==> src/rtl/fht_pingpong_ctrl_pkg.sv <==
`default_nettype none
// +----------------------------------------------------------------------------+
// | fht_defines : shared constants and FSM encodings for the FHT sequencer      |
// | Revision    : 1.0                                                           |
// +----------------------------------------------------------------------------+
package fht_defines;

  localparam int c_A_BIT_DEF   = 8;
  localparam int c_ST_NUM_DEF  = 5;
  localparam int c_STG_BIT_DEF = 3;

  localparam logic [1:0] c_IDLE = 2'd0;
  localparam logic [1:0] c_RUN  = 2'd1;
  localparam logic [1:0] c_GAP  = 2'd2;
  localparam logic [1:0] c_FIN  = 2'd3;

  // Four banks of 2^aBit words each.
  function automatic int frameLen(input int aBit);
    return 4 * (1 << aBit);
  endfunction

  localparam int c_FRAME_DEF = frameLen(c_A_BIT_DEF);

endpackage
`default_nettype wire

==> src/rtl/fht_load_cnt.sv <==
`default_nettype none
// +----------------------------------------------------------------------------+
// | fht_load_cnt : saturating frame-load counter with clear and loaded flag    |
// | Revision     : 1.0                                                         |
// +----------------------------------------------------------------------------+
module fht_load_cnt
  import fht_defines::*;
#(
  parameter int A_BIT = c_A_BIT_DEF
) (
  input  logic iCLK,
  input  logic iRESET,
  input  logic i_inc,
  input  logic i_clr,
  output logic o_loaded
);

  localparam int               FRAME  = frameLen(A_BIT);
  localparam logic [A_BIT+2:0] c_FULL = (A_BIT + 3)'(FRAME);

  logic [A_BIT+2:0] r_count;
  logic [A_BIT+2:0] w_countNext;
  logic             r_loaded;

  always_comb begin
    w_countNext = r_count;
    if (i_clr)
      w_countNext = '0;
    else if (i_inc && (r_count != c_FULL))
      w_countNext = r_count + 1'b1;
  end

  // Flag is registered alongside the count so it lines up with it.
  always_ff @(posedge iCLK or posedge iRESET) begin
    if (iRESET) begin
      r_count  <= '0;
      r_loaded <= 1'b0;
    end else begin
      r_count  <= w_countNext;
      r_loaded <= (w_countNext == c_FULL);
    end
  end

  assign o_loaded = r_loaded;

endmodule
`default_nettype wire

==> src/rtl/fht_pingpong_ctrl.sv <==
`default_nettype none
// +----------------------------------------------------------------------------+
// | fht_pingpong_ctrl : FHT frame sequencer owning the A/B ping-pong RAMs      |
// | Revision          : 1.0                                                    |
// +----------------------------------------------------------------------------+
module fht_pingpong_ctrl
  import fht_defines::*;
#(
  parameter int A_BIT   = c_A_BIT_DEF,
  parameter int ST_NUM  = c_ST_NUM_DEF,
  parameter int STG_BIT = c_STG_BIT_DEF
) (
  input  logic               iCLK,
  input  logic               iRESET,
  input  logic               iWE,
  input  logic               iSTART,
  input  logic               iSTAGE_DONE,
  input  logic               iENG_WE,
  output logic               oWE_A,
  output logic               oWE_B,
  output logic               oSRC_B,
  output logic               oRD_SEL_B,
  output logic [STG_BIT-1:0] oSTAGE,
  output logic               oST_ZERO,
  output logic               oST_LAST,
  output logic               oSTAGE_START,
  output logic               oBUSY,
  output logic               oLOADED,
  output logic               oRES_VALID,
  output logic               oERR,
  output logic               oRDY
);

  localparam logic [STG_BIT-1:0] c_LAST_STAGE = STG_BIT'(ST_NUM - 1);
  localparam logic               c_RD_SEL_B   = ((ST_NUM % 2) != 0);

  logic [1:0]         r_state;
  logic [1:0]         w_stateNext;
  logic [STG_BIT-1:0] r_stage;
  logic               r_stageStart;
  logic               r_err;
  logic               r_resValid;
  logic               r_rdSelB;
  logic               w_idle;
  logic               w_run;
  logic               w_gap;
  logic               w_fin;
  logic               w_busy;
  logic               w_loaded;
  logic               w_load;
  logic               w_lastStage;

  assign w_idle      = (r_state == c_IDLE);
  assign w_run       = (r_state == c_RUN);
  assign w_gap       = (r_state == c_GAP);
  assign w_fin       = (r_state == c_FIN);
  assign w_busy      = w_run | w_gap;
  assign w_lastStage = (r_stage == c_LAST_STAGE);
  assign w_load      = w_idle & iWE;

  fht_load_cnt #(
    .A_BIT (A_BIT)
  ) u_loadCnt (
    .iCLK     (iCLK),
    .iRESET   (iRESET),
    .i_inc    (w_load),
    .i_clr    (w_fin),
    .o_loaded (w_loaded)
  );

  always_ff @(posedge iCLK or posedge iRESET) begin
    if (iRESET)
      r_state <= c_IDLE;
    else
      r_state <= w_stateNext;
  end

  always_comb begin
    w_stateNext = r_state;
    case (r_state)
      c_IDLE:  if (iSTART && w_loaded) w_stateNext = c_RUN;
      c_RUN:   if (iSTAGE_DONE) w_stateNext = w_lastStage ? c_FIN : c_GAP;
      c_GAP:   w_stateNext = c_RUN;
      c_FIN:   w_stateNext = c_IDLE;
      default: w_stateNext = c_IDLE;
    endcase
  end

  // Any write strobe outside IDLE would be lost, so it is flagged.
  always_ff @(posedge iCLK or posedge iRESET) begin
    if (iRESET) begin
      r_stage      <= '0;
      r_stageStart <= 1'b0;
      r_err        <= 1'b0;
      r_resValid   <= 1'b0;
      r_rdSelB     <= 1'b0;
    end else begin
      r_stageStart <= (w_idle & iSTART & w_loaded) | w_gap;
      r_err        <= (w_idle & iSTART & ~w_loaded) | (~w_idle & iWE);
      if (w_gap)
        r_stage <= r_stage + 1'b1;
      else if (w_fin)
        r_stage <= '0;
      if (w_fin) begin
        r_resValid <= 1'b1;
        r_rdSelB   <= c_RD_SEL_B;
      end else if (w_load) begin
        r_resValid <= 1'b0;
      end
    end
  end

  // Destination block is always the one the engine is not reading.
  always_comb begin
    oWE_A        = ~iRESET & ((w_idle & iWE) | (w_run & iENG_WE & r_stage[0]));
    oWE_B        = ~iRESET & w_run & iENG_WE & ~r_stage[0];
    oSRC_B       = w_busy & r_stage[0];
    oRD_SEL_B    = r_rdSelB;
    oSTAGE       = r_stage;
    oST_ZERO     = w_busy & (r_stage == '0);
    oST_LAST     = w_busy & w_lastStage;
    oSTAGE_START = r_stageStart;
    oBUSY        = w_busy;
    oLOADED      = w_loaded;
    oRES_VALID   = r_resValid;
    oERR         = r_err;
    oRDY         = w_fin;
  end

endmodule
`default_nettype wire

==> config.mk <==
export PLATFORM = ihp-sg13g2
export DESIGN_NAME = fht_pingpong_ctrl
export DESIGN_NICKNAME = d
export VERILOG_FILES = /design/src/rtl/fht_pingpong_ctrl_pkg.sv /design/src/rtl/fht_load_cnt.sv /design/src/rtl/fht_pingpong_ctrl.sv
export SDC_FILE = /design/constraint.sdc
export NUM_CORES = 1
export LEC_CHECK = 0
export BUFFER_PORTS_ARGS = -buffer_cell sg13g2_buf_2
export CORE_UTILIZATION = 35
export CTS_CLUSTER_SIZE = 7
export DETAILED_ROUTE_END_ITERATION = 12
export GPL_TIMING_DRIVEN = 1
export PLACE_DENSITY = 0.53
export SLEW_MARGIN = 25
export SYNTH_ARGS = -nofsm -noshare
export SYNTH_HDL_FRONTEND = slang
export SYNTH_SLANG_ARGS = --single-unit
==> constraint.sdc <==
create_clock -name iCLK -period 1.79 [get_ports iCLK]
set_input_delay 0.0895 -clock iCLK [delete_from_list [all_inputs] [get_ports iCLK]]
set_output_delay 0.0895 -clock iCLK [all_outputs]
set_load 0.01 [all_outputs]
==> results of run 1 <==
final timing paths:
path                                      startpoint                    to  slack [ns]  depth (start not counted)
worst max-delay path                      r_state[1]              oST_ZERO        0.62                          6
min in group asynchronous                     iRESET            r_state[1]        0.29                          2
max in group asynchronous                     iRESET  u_loadCnt.r_count[5]        1.20                          3
worst max register to register  u_loadCnt.r_count[1]    u_loadCnt.o_loaded        0.65                          4
worst min register to register             oRD_SEL_B             oRD_SEL_B        0.31                          1
worst min-delay path                     iSTAGE_DONE            r_state[1]        0.06                          3
worst min-delay path, delay by kind of cell:
| kind | cells | cell delay (ns) |
|---|---|---|
| AND/OR/NAND/NOR | 1 | 0.03 |
| buffers and inverters | 2 | 0.10 |
area by class of cell:
class                   instances  share of cell area
clock buffers                   5              0.0311
clock inverters                 3             0.00699
inverters                       5              0.0117
multi-input cells              95               0.404
flip-flops and latches         21               0.441
repair buffers                 29               0.106
cells in the mapped netlist (all sizes together):
library cell	instances	area [um^2]
a21o	2	25.4
a21oi	9	81.6
a22oi	3	32.5
and2	3	27.2
and4	1	14.5
buf	5	36.3
dfrbpq	21	1030
inv	5	27.2
mux2	2	36.3
nand2	5	36.3
nand2b	10	90.7
nand3	3	27.2
nand4	3	32.7
nor2	19	138
nor2b	6	54.4
nor3	4	43.5
nor4	6	76.2
o21ai	6	54.4
or2	3	27.2
or3	1	12.7
or4	2	30.8
xnor2	5	72.6
xor2	2	29.0
routing by layer:
| layer | GRT usage | vias up | part of all wire |
|---|---|---|---|
| Metal5 | 0 | - | 0 |
| Metal4 | 0 | 0 | 0.021 |
| Metal2 | 0.118 | 442 | 0.56 |
| Metal3 | 0.0707 | 16 | 0.42 |
| Metal1 | - | 512 | - |
state kept, by name, summed over array words and instances, names as in the netlist:
name	count
oERR	1
oRD_SEL_B	1
oRES_VALID	1
oSTAGE	3
oSTAGE_START	1
r_state	2
u_loadCnt.o_loaded	1
u_loadCnt.r_count	11
stage by stage:
step | total power (uW) | cells | hold WS [ns] | instance area [um^2] | setup WS (ns)
3_3_place_gp | 1390 | 150 | 0.261 | 2250 | 0.720
5_1_grt | 1720 | 158 | 0.0571 | 2340 | 0.487
2_1_floorplan | 1250 | 126 | 0.186 | 2040 | 0.793
4_1_cts | 1620 | 158 | 0.0525 | 2340 | 0.610
6_report | 1610 | 158 | 0.0622 | 2340 | 0.616
3_5_place_dp | 1400 | 150 | 0.259 | 2250 | 0.677
power by group:
part	switching [uW]	internal, uW	total, uW
clock	103	108	211
combinational	225	201	425
sequential	117	857	974
kinds of logic after synthesis:
| family | count (synthesis) | share of synthesized area |
|---|---|---|
| AND/OR/NAND/NOR | 66 | 0.300 |
| flip-flops | 21 | 0.505 |
| AO/OA/AOI/OAI | 20 | 0.0953 |
| buffers and inverters | 10 | 0.0312 |
| XOR/XNOR | 7 | 0.0499 |
| multiplexers | 2 | 0.0178 |
==> impl_summary.md, run 1 <==
Outcome
The flow ran to the end, and the final reports show no timing, DRC or antenna violations.

Logic synthesis
For this run, the number of Yosys warnings is 1. The number of nets handed over by synthesis was 132. After synthesis the netlist holds a flip-flop and latch count of 21. The per-instance average area after synthesis is 16.2 um^2. Counting every instance in the synthesized netlist gives 126.

In this run the cell area of the synthesized design comes to 2040 um^2. Of the synthesized area, sequential elements account for 0.505. The post-synthesis cell type count is 26.

Floorplan
For this configuration, the core starts out at a cell density of 0.374. The core region is 5450 um^2. The die covers 12400 um^2. Measured along the y axis, the die boundary spans 111 um.

In this run the count of I/O pins placed on the die edge is 21. The tap cell instance count is 0. Row generation in the floorplan step produced 19 rows. The floorplan step set the die width to 111 um.

Final layout
In the layout the commonest cells are dfrbpq_1 (21), buf_2 (20), nor2_1 (19), nand2b_1 (10). The area taken by flip-flops and latches is 1030 um^2. The number of inserted diodes is 0. For this run, the post-layout net count is 163. From synthesis to final layout, the design area changed by 14.7%. The total area of multi-input combinational cells is 943 um^2.

Once layout is complete, the utilization of the core stands at 0.429. Of the cells placed in the final design, the portion with a size suffix greater than 1 is 0.177. The filler cell count is 350. The library cell used most frequently in the layout, excluding fill and tap cells, is dfrbpq_1.

Flow run
Max-cap violations in this run came to 0.

GRT
The maximum number of pins on one net before global-route repair is 9. The first-pass GRT wire length is 6.21 mm. For this run the aggregate overflow at the end of global routing stands at 0. The initial antenna violation count is 0. The overall routing resource usage is 0.0458. The number of global-route vias before repair is 1037.

Setup path
Among all stages on the critical path, the largest delay is contributed by dfrbpq_1. For the worst setup path, the data arrival time is 1.08 ns. The kind of cell adding the most delay to the critical path is simple AND/OR/NAND/NOR gates.

For this run, the slowest stage of the critical path takes 0.24 ns. The critical path contains buffers and inverters numbering 2 combined. Along the worst path, the maximum fanout reaches 8. The cell repeated most along the worst path is nand2_1.

The element type at the critical path start is a flip-flop. The required time of the critical path is 1.70 ns. The worst setup path is captured at an output port. By startpoint and endpoint, the worst setup path is classified as flip-flop to output port.

The critical path goes through buf_1 > nand2b_1 > nand2_1 > nand2_1 > nor2_1 > buf_2.

Clock network
The clock sink count is 21. TritonCTS built the clock tree. The count of hold-fix buffers inserted at cts is 0.

The maximum buffer depth of the clock tree is 2. The total CTS buffers is 5. The number of post-CTS setup repair buffers is 0. The clock transition time at the flip-flop clock pins of the worst setup and hold paths is 0.04 ns. The H-tree depth is 2. After clock tree synthesis, the repair step resized 0 gates. The tree is rooted in a buf_4. At the later pin of the worst-skew pair, clock insertion delay measures 0.19 ns.

STA
In the final timing run, aggregate negative setup slack is 0 ns. For the final database, setup skew stands at 0.00383 ns. For the pin with the worst max-slew slack, the measured transition is 0.268 ns. The max-slew headroom at the worst pin is 0.893. The maximum frequency from static timing analysis is 852 MHz. The final hold violation count was 0.

Setup violations remaining at the end of the flow were counted as 0. For the finished layout, the period the worst path requires is 1.17 ns. The max-fanout violation count was 0. The final cycle utilization of the critical path is 0.656.

Setup repair after global routing left no endpoint under its margin. The final-report max-slew violation count is 0.

Placed design
In this run the tool buffered the top-level ports with 20 buffer cells. Summed over all nets, the half-perimeter wirelength after detailed placement is 2.85 mm. At the end of routability-driven placement, the weighted congestion stood at 0.465.

Drt
Dividing the detail-routed wire length by the instance count gives 23.6 um. The DRC violation count after routing is 0. The detail route stage leaves a number of antenna-violating nets equal to 0.

After the first detailed-routing iteration, the DRC count stood at 31. Wire segments on Metal4 add up to 78 um in the final route. The routed design has 3.73 mm of wire. The Metal2 routed wirelength after detailed routing is 2.08 mm.

The total via count after detailed routing is 970. Summed over all nets, wire length on Metal3 after detailed routing comes to 1.58 mm. Using the TritonRoute via totals, the vias-per-cell ratio works out to 6.14. The number of optimization iterations in the first detailed-route pass is 4.

Power and ir drop
For this design the static power due to leakage is 0.202 uW. Across the VDD grid, the largest voltage drop is 0.00434 V. The total power density per cell area is 690 nW/um^2.

Min path
The class of the most critical hold timing path is input port to flip-flop.
No activity file was read; power rests on OpenSTA's default activity.
==> run 2, diff against run 1 <==
==> constraint.sdc (replaced) <==
create_clock -name iCLK -period 1.2 [get_ports iCLK]
set_input_delay 0.06 -clock iCLK [delete_from_list [all_inputs] [get_ports iCLK]]
set_output_delay 0.06 -clock iCLK [all_outputs]
set_load 0.01 [all_outputs]
==> run 2 against run 1 <==
Wire length down 3.9%. Register-to-register slack got worse by 0.48 ns. Sequential share of layout area shrank 0.53 points. Die area did not move. Critical endpoint unchanged. Largest power group unchanged. Highest routed layer unchanged.
==> impl_summary.md, run 2 (synthesis results as in run 1) <==
Setup path
The start-to-end type of the worst setup path is flip-flop to output port (unchanged). The element type at the critical path start is a flip-flop (unchanged). The delay of the slowest critical-path stage was 0.22 ns (was 0.24 ns).

The required time of the critical path is 1.14 ns (was 1.70 ns). The kind of cell adding the most delay to the critical path is simple AND/OR/NAND/NOR gates (unchanged). The peak fanout along the critical path is 7 (was 8). The cell with the largest stage delay on the worst path is dfrbpq_2 (was dfrbpq_1). The element type at the critical path end is an output port (unchanged). Critical path, cell by cell: buf_1 > buf_2 > nand2b_2 > nand2_1 > nand2_1 > nor2_1 > buf_2 (was buf_1 > nand2b_1 > nand2_1 > nand2_1 > nor2_1 > buf_2). The sum of buffers and inverters on the critical path is 3 (was 2). The data arrival time of the worst path is 1.05 ns (was 1.08 ns).

Final layout
The register bank with the most flops is u_loadCnt.r_count (unchanged). The most frequent standard cell in the layout excluding fill and tap cells is buf_2 (was dfrbpq_1). The flip-flop count of the largest register after layout was 11 (unchanged). The area growth from synthesis to layout was 16.3% (was 14.7%). The ratio of cells with drive above 1 in the final layout is 0.199 (was 0.177). The number of nets in the finished design is 166 (was 163). The number of inserted diodes is 0 (unchanged).

Most frequent cells in the layout: buf_2 (22), dfrbpq_1 (20), nor2_1 (19), buf_1 (10) (was dfrbpq_1 (21), buf_2 (20), nor2_1 (19), nand2b_1 (10)). The number of non-filler instances in the completed layout was 161 (was 158). The final cell utilization of the core is 0.435 (was 0.429).

Drt
The number of optimization iterations in the first detailed-route pass is 4 (unchanged). The Metal2 routed wirelength after detailed routing is 2.02 mm (was 2.08 mm). The DRC violation count after routing is 0 (unchanged). The average detailed-routed wire length per instance is 22.3 um (was 23.6 um).

The highest metal layer used by the detailed router is Metal4 (unchanged). The total via count after detailed routing is 916 (was 970). The average via count per standard cell is 5.69 (was 6.14). The post-route antenna net violation count is 0 (unchanged).

The DRC marker count from the first detailed-route iteration is 34 (was 31). The wire length on Metal4 came to 21 um (was 78 um). The routed wire length is 3.59 mm (was 3.73 mm).

The Metal3 wire length is 1.54 mm (was 1.58 mm).

Min path
The class of the most critical hold timing path is input port to flip-flop (unchanged).

Power and ir drop
The total power density per cell area came to 1020 nW/um^2 (was 690 nW/um^2). The static power due to leakage is 0.197 uW (was 0.202 uW). The largest vdd supply drop is 0.00355 V (was 0.00434 V).

STA
The clock period could shrink to 1.11 ns. The pin slew with the least headroom to its limit is 0.251 ns (was 0.268 ns). The final count of negative-setup-slack endpoints is 0 (unchanged). The worst path setup slack after routing is 0.0914 ns (was 0.616 ns). Unrepaired setup endpoints after global routing: false (unchanged). The max-slew headroom at the worst pin is 0.900 (was 0.893). The post-route clock skew is 0.00582 ns (was 0.00383 ns). The final cycle utilization of the critical path is 0.924. The final-layout worst hold slack is 0.0302 ns (was 0.0622 ns). The aggregate negative setup slack was 0 ns (unchanged). The final hold violation count was 0 (unchanged). The max-fanout violation count is 0 (unchanged). For this run, the top clock speed supported by timing is 902 MHz. The final-report max-slew violation count is 0 (unchanged).

Placed design
The post-placement worst setup slack came to 0.167 ns (was 0.677 ns). The HPWL after detailed placement is 2.79 mm (was 2.85 mm). The port buffer count came to 20 (unchanged).

The cell count after placement is 153 (was 150). The weighted congestion at the end of routability-driven global placement is 0.465 (unchanged).

Floorplan
The starting density of the core is 0.374 (unchanged). The die outline width is 111 um (unchanged). The full die area came to 12400 um^2 (unchanged).

The placement row count came to 19 (unchanged). The placeable core area is 5450 um^2 (unchanged). The tap cell instance count is 0 (unchanged).

The die boundary height is 111 um (unchanged). The count of pins on the block boundary is 21 (unchanged).

Clock network
The clock transition time at the flip-flop clock pins of the worst setup and hold paths is 0.05 ns (was 0.04 ns). The total CTS buffers is 5 (unchanged). The clock sink count is 21 (unchanged). The root buffer selected by CTS is buf_4 (unchanged). The count of hold-fix buffers inserted at cts is 0 (unchanged).

The CTS tree is done (unchanged). The clock network latency to the later pin of the worst-skew pair is 0.19 ns (about the same). The maximum buffer depth of the clock tree was 2 (unchanged). The H-tree depth is 2 (unchanged).

GRT
The first-pass GRT wire length is 6.00 mm (was 6.21 mm). The total global routing overflow is 0 (unchanged). The number of global-route vias before repair is 969 (was 1037).

The maximum number of pins on one net before global-route repair is 9 (unchanged). The initial antenna violation count is 0 (unchanged). The overall routing resource usage is 0.0439 (was 0.0458).

Flow run
The max-cap check violation count is 0 (unchanged).

Outcome
Run status: complete, no violations (unchanged).
==> run 2: cell types whose count changed in the layout (fill, tap and decap cells not counted), sizes merged <==
cell / change
buf: +3
==> run 2: report_power, final <==
part / internal (uW) / switching (uW)
combinational: 311 / 324
clock: 161 / 165
sequential: 1280 / 170
==> run 2: path summary, 6_finish.rpt <==
path	start	depth (start not counted)	slack, ns	end
worst max-delay path	r_state[1]	7	0.09	oST_ZERO
worst min-delay path	iSTAGE_DONE	3	0.03	r_state[1]
worst max register to register	u_loadCnt.r_count[1]	5	0.17	u_loadCnt.r_count[6]
worst min register to register	oRES_VALID	2	0.31	oRES_VALID
max in group asynchronous	iRESET	3	0.66	u_loadCnt.r_count[6]
min in group asynchronous	iRESET	2	0.22	oSTAGE[1]
==> run 2: area by class of cell <==
type / instances / area, um^2
Clock buffer: 5 / 72.6
Clock inverter: 3 / 16.3
Fill cell: 358 / 3080
Inverter: 5 / 27.2
Multi-Input combinational cell: 95 / 949
Sequential cell: 21 / 1030
Timing Repair Buffer: 32 / 272
==> run 2: worst min-delay path, stage by stage <==
cell	delay (ns)
buf_2	0.06
inv_1	0.04
nor2_1	0.03
==> run 2: metrics by stage <==
step / cell area, um^2 / total power, uW
floorplan: 2040 / 1870
global placement: 2270 / 2080
detailed placement: 2270 / 2100
CTS: 2360 / 2430
global route: 2370 / 2580
finish: 2370 / 2410
==> run 2: repair_timing <==
item / in CTS / in global routing
endpoints found under the setup margin: 2 / 4
resized for setup: 1 / 3
setup buffers: 0 / 0
==> run 2: per-layer routing <==
| layer | vias up | global-route usage |
|---|---|---|
| Metal2 | 396 | 0.109 |
| Metal5 | - | 0 |
| Metal4 | 0 | 0 |
| Metal1 | 516 | - |
| Metal3 | 4 | 0.0710 |
==> run 3, diff against run 2 <==
--- a/config.mk
+++ b/config.mk
@@ -7,10 +7,11 @@
 export LEC_CHECK = 0
 export BUFFER_PORTS_ARGS = -buffer_cell sg13g2_buf_2
 export CORE_UTILIZATION = 35
-export CTS_CLUSTER_SIZE = 7
+export CTS_CLUSTER_SIZE = 8
 export DETAILED_ROUTE_END_ITERATION = 12
 export GPL_TIMING_DRIVEN = 1
 export PLACE_DENSITY = 0.53
+export RECOVER_POWER = 50
 export SLEW_MARGIN = 25
 export SYNTH_ARGS = -nofsm -noshare
 export SYNTH_HDL_FRONTEND = slang
==> run 3 against run 2 <==
Wire length decreased by 0.31%. Sequential share of layout area increased by 0.23 points. Critical path depth unchanged. Critical path type unchanged. Worst setup slack about the same.
==> impl_summary.md, run 3 (synthesis results as in run 1) <==
Clock network
The clock sink count was 21 (unchanged). The clock transition time at the flip-flop clock pins of the worst setup and hold paths came to 0.05 ns (about the same). The H-tree depth came to 2 (unchanged). The root buffer selected by CTS is buf_4 (unchanged). The CTS tree is done (unchanged). The number of post-CTS setup repair buffers is 0 (unchanged). The maximum buffer depth of the clock tree is 2 (unchanged). The clock network latency to the later pin of the worst-skew pair is 0.19 ns (about the same). The total CTS buffers is 5 (unchanged). The count of hold-fix buffers inserted at cts is 0 (unchanged).

STA
The post-route clock skew is 0.00593 ns (was 0.00582 ns). The worst path setup slack after routing came to 0.0911 ns (was 0.0914 ns). The final-report max-slew violation count came to 0 (unchanged). The final hold violation count is 0 (unchanged). The max-fanout violation count is 0 (unchanged). The time the worst path needs with I/O delays and setup came to 1.11 ns (about the same). The maximum frequency from static timing analysis came to 902 MHz (about the same). The max-slew headroom at the worst pin is 0.900 (about the same). The final count of negative-setup-slack endpoints is 0 (unchanged).

The final cycle utilization of the critical path is 0.924 (about the same). Unrepaired setup endpoints after global routing: false (unchanged). The aggregate negative setup slack came to 0 ns (unchanged). The pin slew with the least headroom to its limit was 0.251 ns (about the same).

Placed design
The port buffer count is 20 (unchanged). The weighted congestion at the end of routability-driven global placement is 0.465 (unchanged). The post-placement worst setup slack was 0.167 ns (unchanged). The placed standard-cell area is 2270 um^2 (unchanged). The HPWL after detailed placement came to 2.79 mm (unchanged).

Setup path
The end of the critical path is oST_ZERO (unchanged). The reg-to-reg endpoint was u_loadCnt.r_count[6] (unchanged). The required time of the critical path came to 1.14 ns (about the same). The delay of the slowest critical-path stage came to 0.22 ns (about the same). The origin of the worst setup path is r_state[1] (unchanged). Critical path, cell by cell: buf_1 > buf_2 > nand2b_2 > nand2_1 > nand2_1 > nor2_1 > buf_2 (unchanged). The number of cells on the worst reg-to-reg path is 5 (unchanged). The element type at the critical path end is an output port (unchanged).

The start-to-end type of the worst setup path was flip-flop to output port (unchanged). The kind of cell adding the most delay to the critical path is simple AND/OR/NAND/NOR gates (unchanged). The launch point of the worst reg-to-reg path is u_loadCnt.r_count[1] (unchanged). The cell with the largest stage delay on the worst path is dfrbpq_2 (unchanged).

The worst reg-to-reg setup slack is 0.17 ns (about the same). The element type at the critical path start is a flip-flop (unchanged). The sum of buffers and inverters on the critical path is 3 (unchanged). The peak fanout along the critical path came to 7 (unchanged). The number of gates on the worst path with buffers counted is 7 (unchanged). The data arrival time of the worst path is 1.05 ns (about the same).

Floorplan
The die outline width is 111 um (unchanged). The die boundary height is 111 um (unchanged). The starting density of the core is 0.374 (unchanged). The placeable core area is 5450 um^2 (unchanged). The tap cell instance count was 0 (unchanged).

The full die area is 12400 um^2 (unchanged). The count of pins on the block boundary is 21 (unchanged). The placement row count is 19 (unchanged).

Power and ir drop
The static power due to leakage is 0.197 uW (about the same). The largest vdd supply drop is 0.00355 V (unchanged). The total chip power is 2400 uW (was 2410 uW).

The total power density per cell area is 1020 nW/um^2 (about the same).

Drt
The average detailed-routed wire length per instance came to 22.2 um (was 22.3 um). The average via count per standard cell is 5.68 (was 5.69). The DRC marker count from the first detailed-route iteration is 35 (was 34). The routed wire length was 3.58 mm (was 3.59 mm).

The total via count after detailed routing is 915 (was 916). The post-route antenna net violation count is 0 (unchanged). The number of optimization iterations in the first detailed-route pass is 4 (unchanged). The DRC violation count after routing is 0 (unchanged).

GRT
The number of global-route vias before repair came to 969 (unchanged). The first-pass GRT wire length came to 6.00 mm (unchanged). The initial antenna violation count was 0 (unchanged).

The overall routing resource usage is 0.0439 (unchanged). The maximum number of pins on one net before global-route repair is 9 (unchanged). The total global routing overflow is 0 (unchanged).

Final layout
Most frequent cells in the layout: dfrbpq_1 (20), nor2_1 (19), buf_1 (17), buf_2 (15) (was buf_2 (22), dfrbpq_1 (20), nor2_1 (19), buf_1 (10)). The register bank with the most flops is u_loadCnt.r_count (unchanged). The most frequent standard cell in the layout excluding fill and tap cells is dfrbpq_1 (was buf_2). The flip-flop count of the largest register after layout is 11 (unchanged).

The area growth from synthesis to layout is 15.7% (was 16.3%). The filler cell count is 360 (was 358). The number of nets in the finished design came to 166 (unchanged). The ratio of cells with drive above 1 in the final layout is 0.155 (was 0.199). The number of inserted diodes is 0 (unchanged). The area of all placed cells without fillers is 2360 um^2 (was 2370 um^2).

Min path
The class of the most critical hold timing path is input port to flip-flop (unchanged). The startpoint of the most critical hold path is iSTAGE_DONE (unchanged).

Flow run
The max-cap check violation count is 0 (unchanged).

Outcome
Run status: complete, no violations (unchanged).
[run 3: final cells by class]
class / count / area (um^2) / area share
Inverter: 5 / 27.2 / 0.0116
Multi-Input combinational cell: 95 / 949 / 0.403
Clock inverter: 3 / 16.3 / 0.00693
Sequential cell: 21 / 1030 / 0.438
Clock buffer: 5 / 72.6 / 0.0308
Timing Repair Buffer: 32 / 259 / 0.110
[run 3: how the worst min path moves through the flow]
stage / endpoint / slack [ns] / cells past startpoint
floorplan: r_state[1] / 0.16 / 2
global placement: r_state[1] / 0.23 / 3
detailed placement: r_state[1] / 0.23 / 3
CTS: r_state[1] / 0.02 / 3
global route: r_state[1] / 0.02 / 3
finish: r_state[1] / 0.03 / 3
[run 3: repair_timing]
item | CTS | global route
endpoints found under the hold margin | 0 | 0
endpoints found under the setup margin | 2 | 4
gates resized for setup | 1 | 3
[run 3: worst reg2reg max path, delay by kind of cell (launching register included)]
kind                      cells  stage delay (ns)
xor gates and xnor gates      1             0.13
DFF                           1             0.25
and+or+nand+nor               3             0.40
buffers and inverters         1             0.14
[run 3: where the power goes]
part	switching, uW	internal, uW
sequential	170	1280
clock	165	161
combinational	324	303
[run 3: metal layers]
layer | vias to the layer above | wire, um | global-route usage
Metal5 | - | 0 | 0
Metal4 | 0 | 21 | 0
Metal3 | 4 | 1540 | 0.0710
Metal2 | 395 | 2010 | 0.109
Metal1 | 516 | - | -
[run 3: per-stage QoR]
stage	hold slack, ns	std cells	utilization
3_3_place_gp	0.228	153	0.416
2_1_floorplan	0.156	126	-
4_1_cts	0.0205	161	0.433
3_5_place_dp	0.230	153	0.416
6_report	0.0300	161	0.432
5_1_grt	0.0227	161	0.432
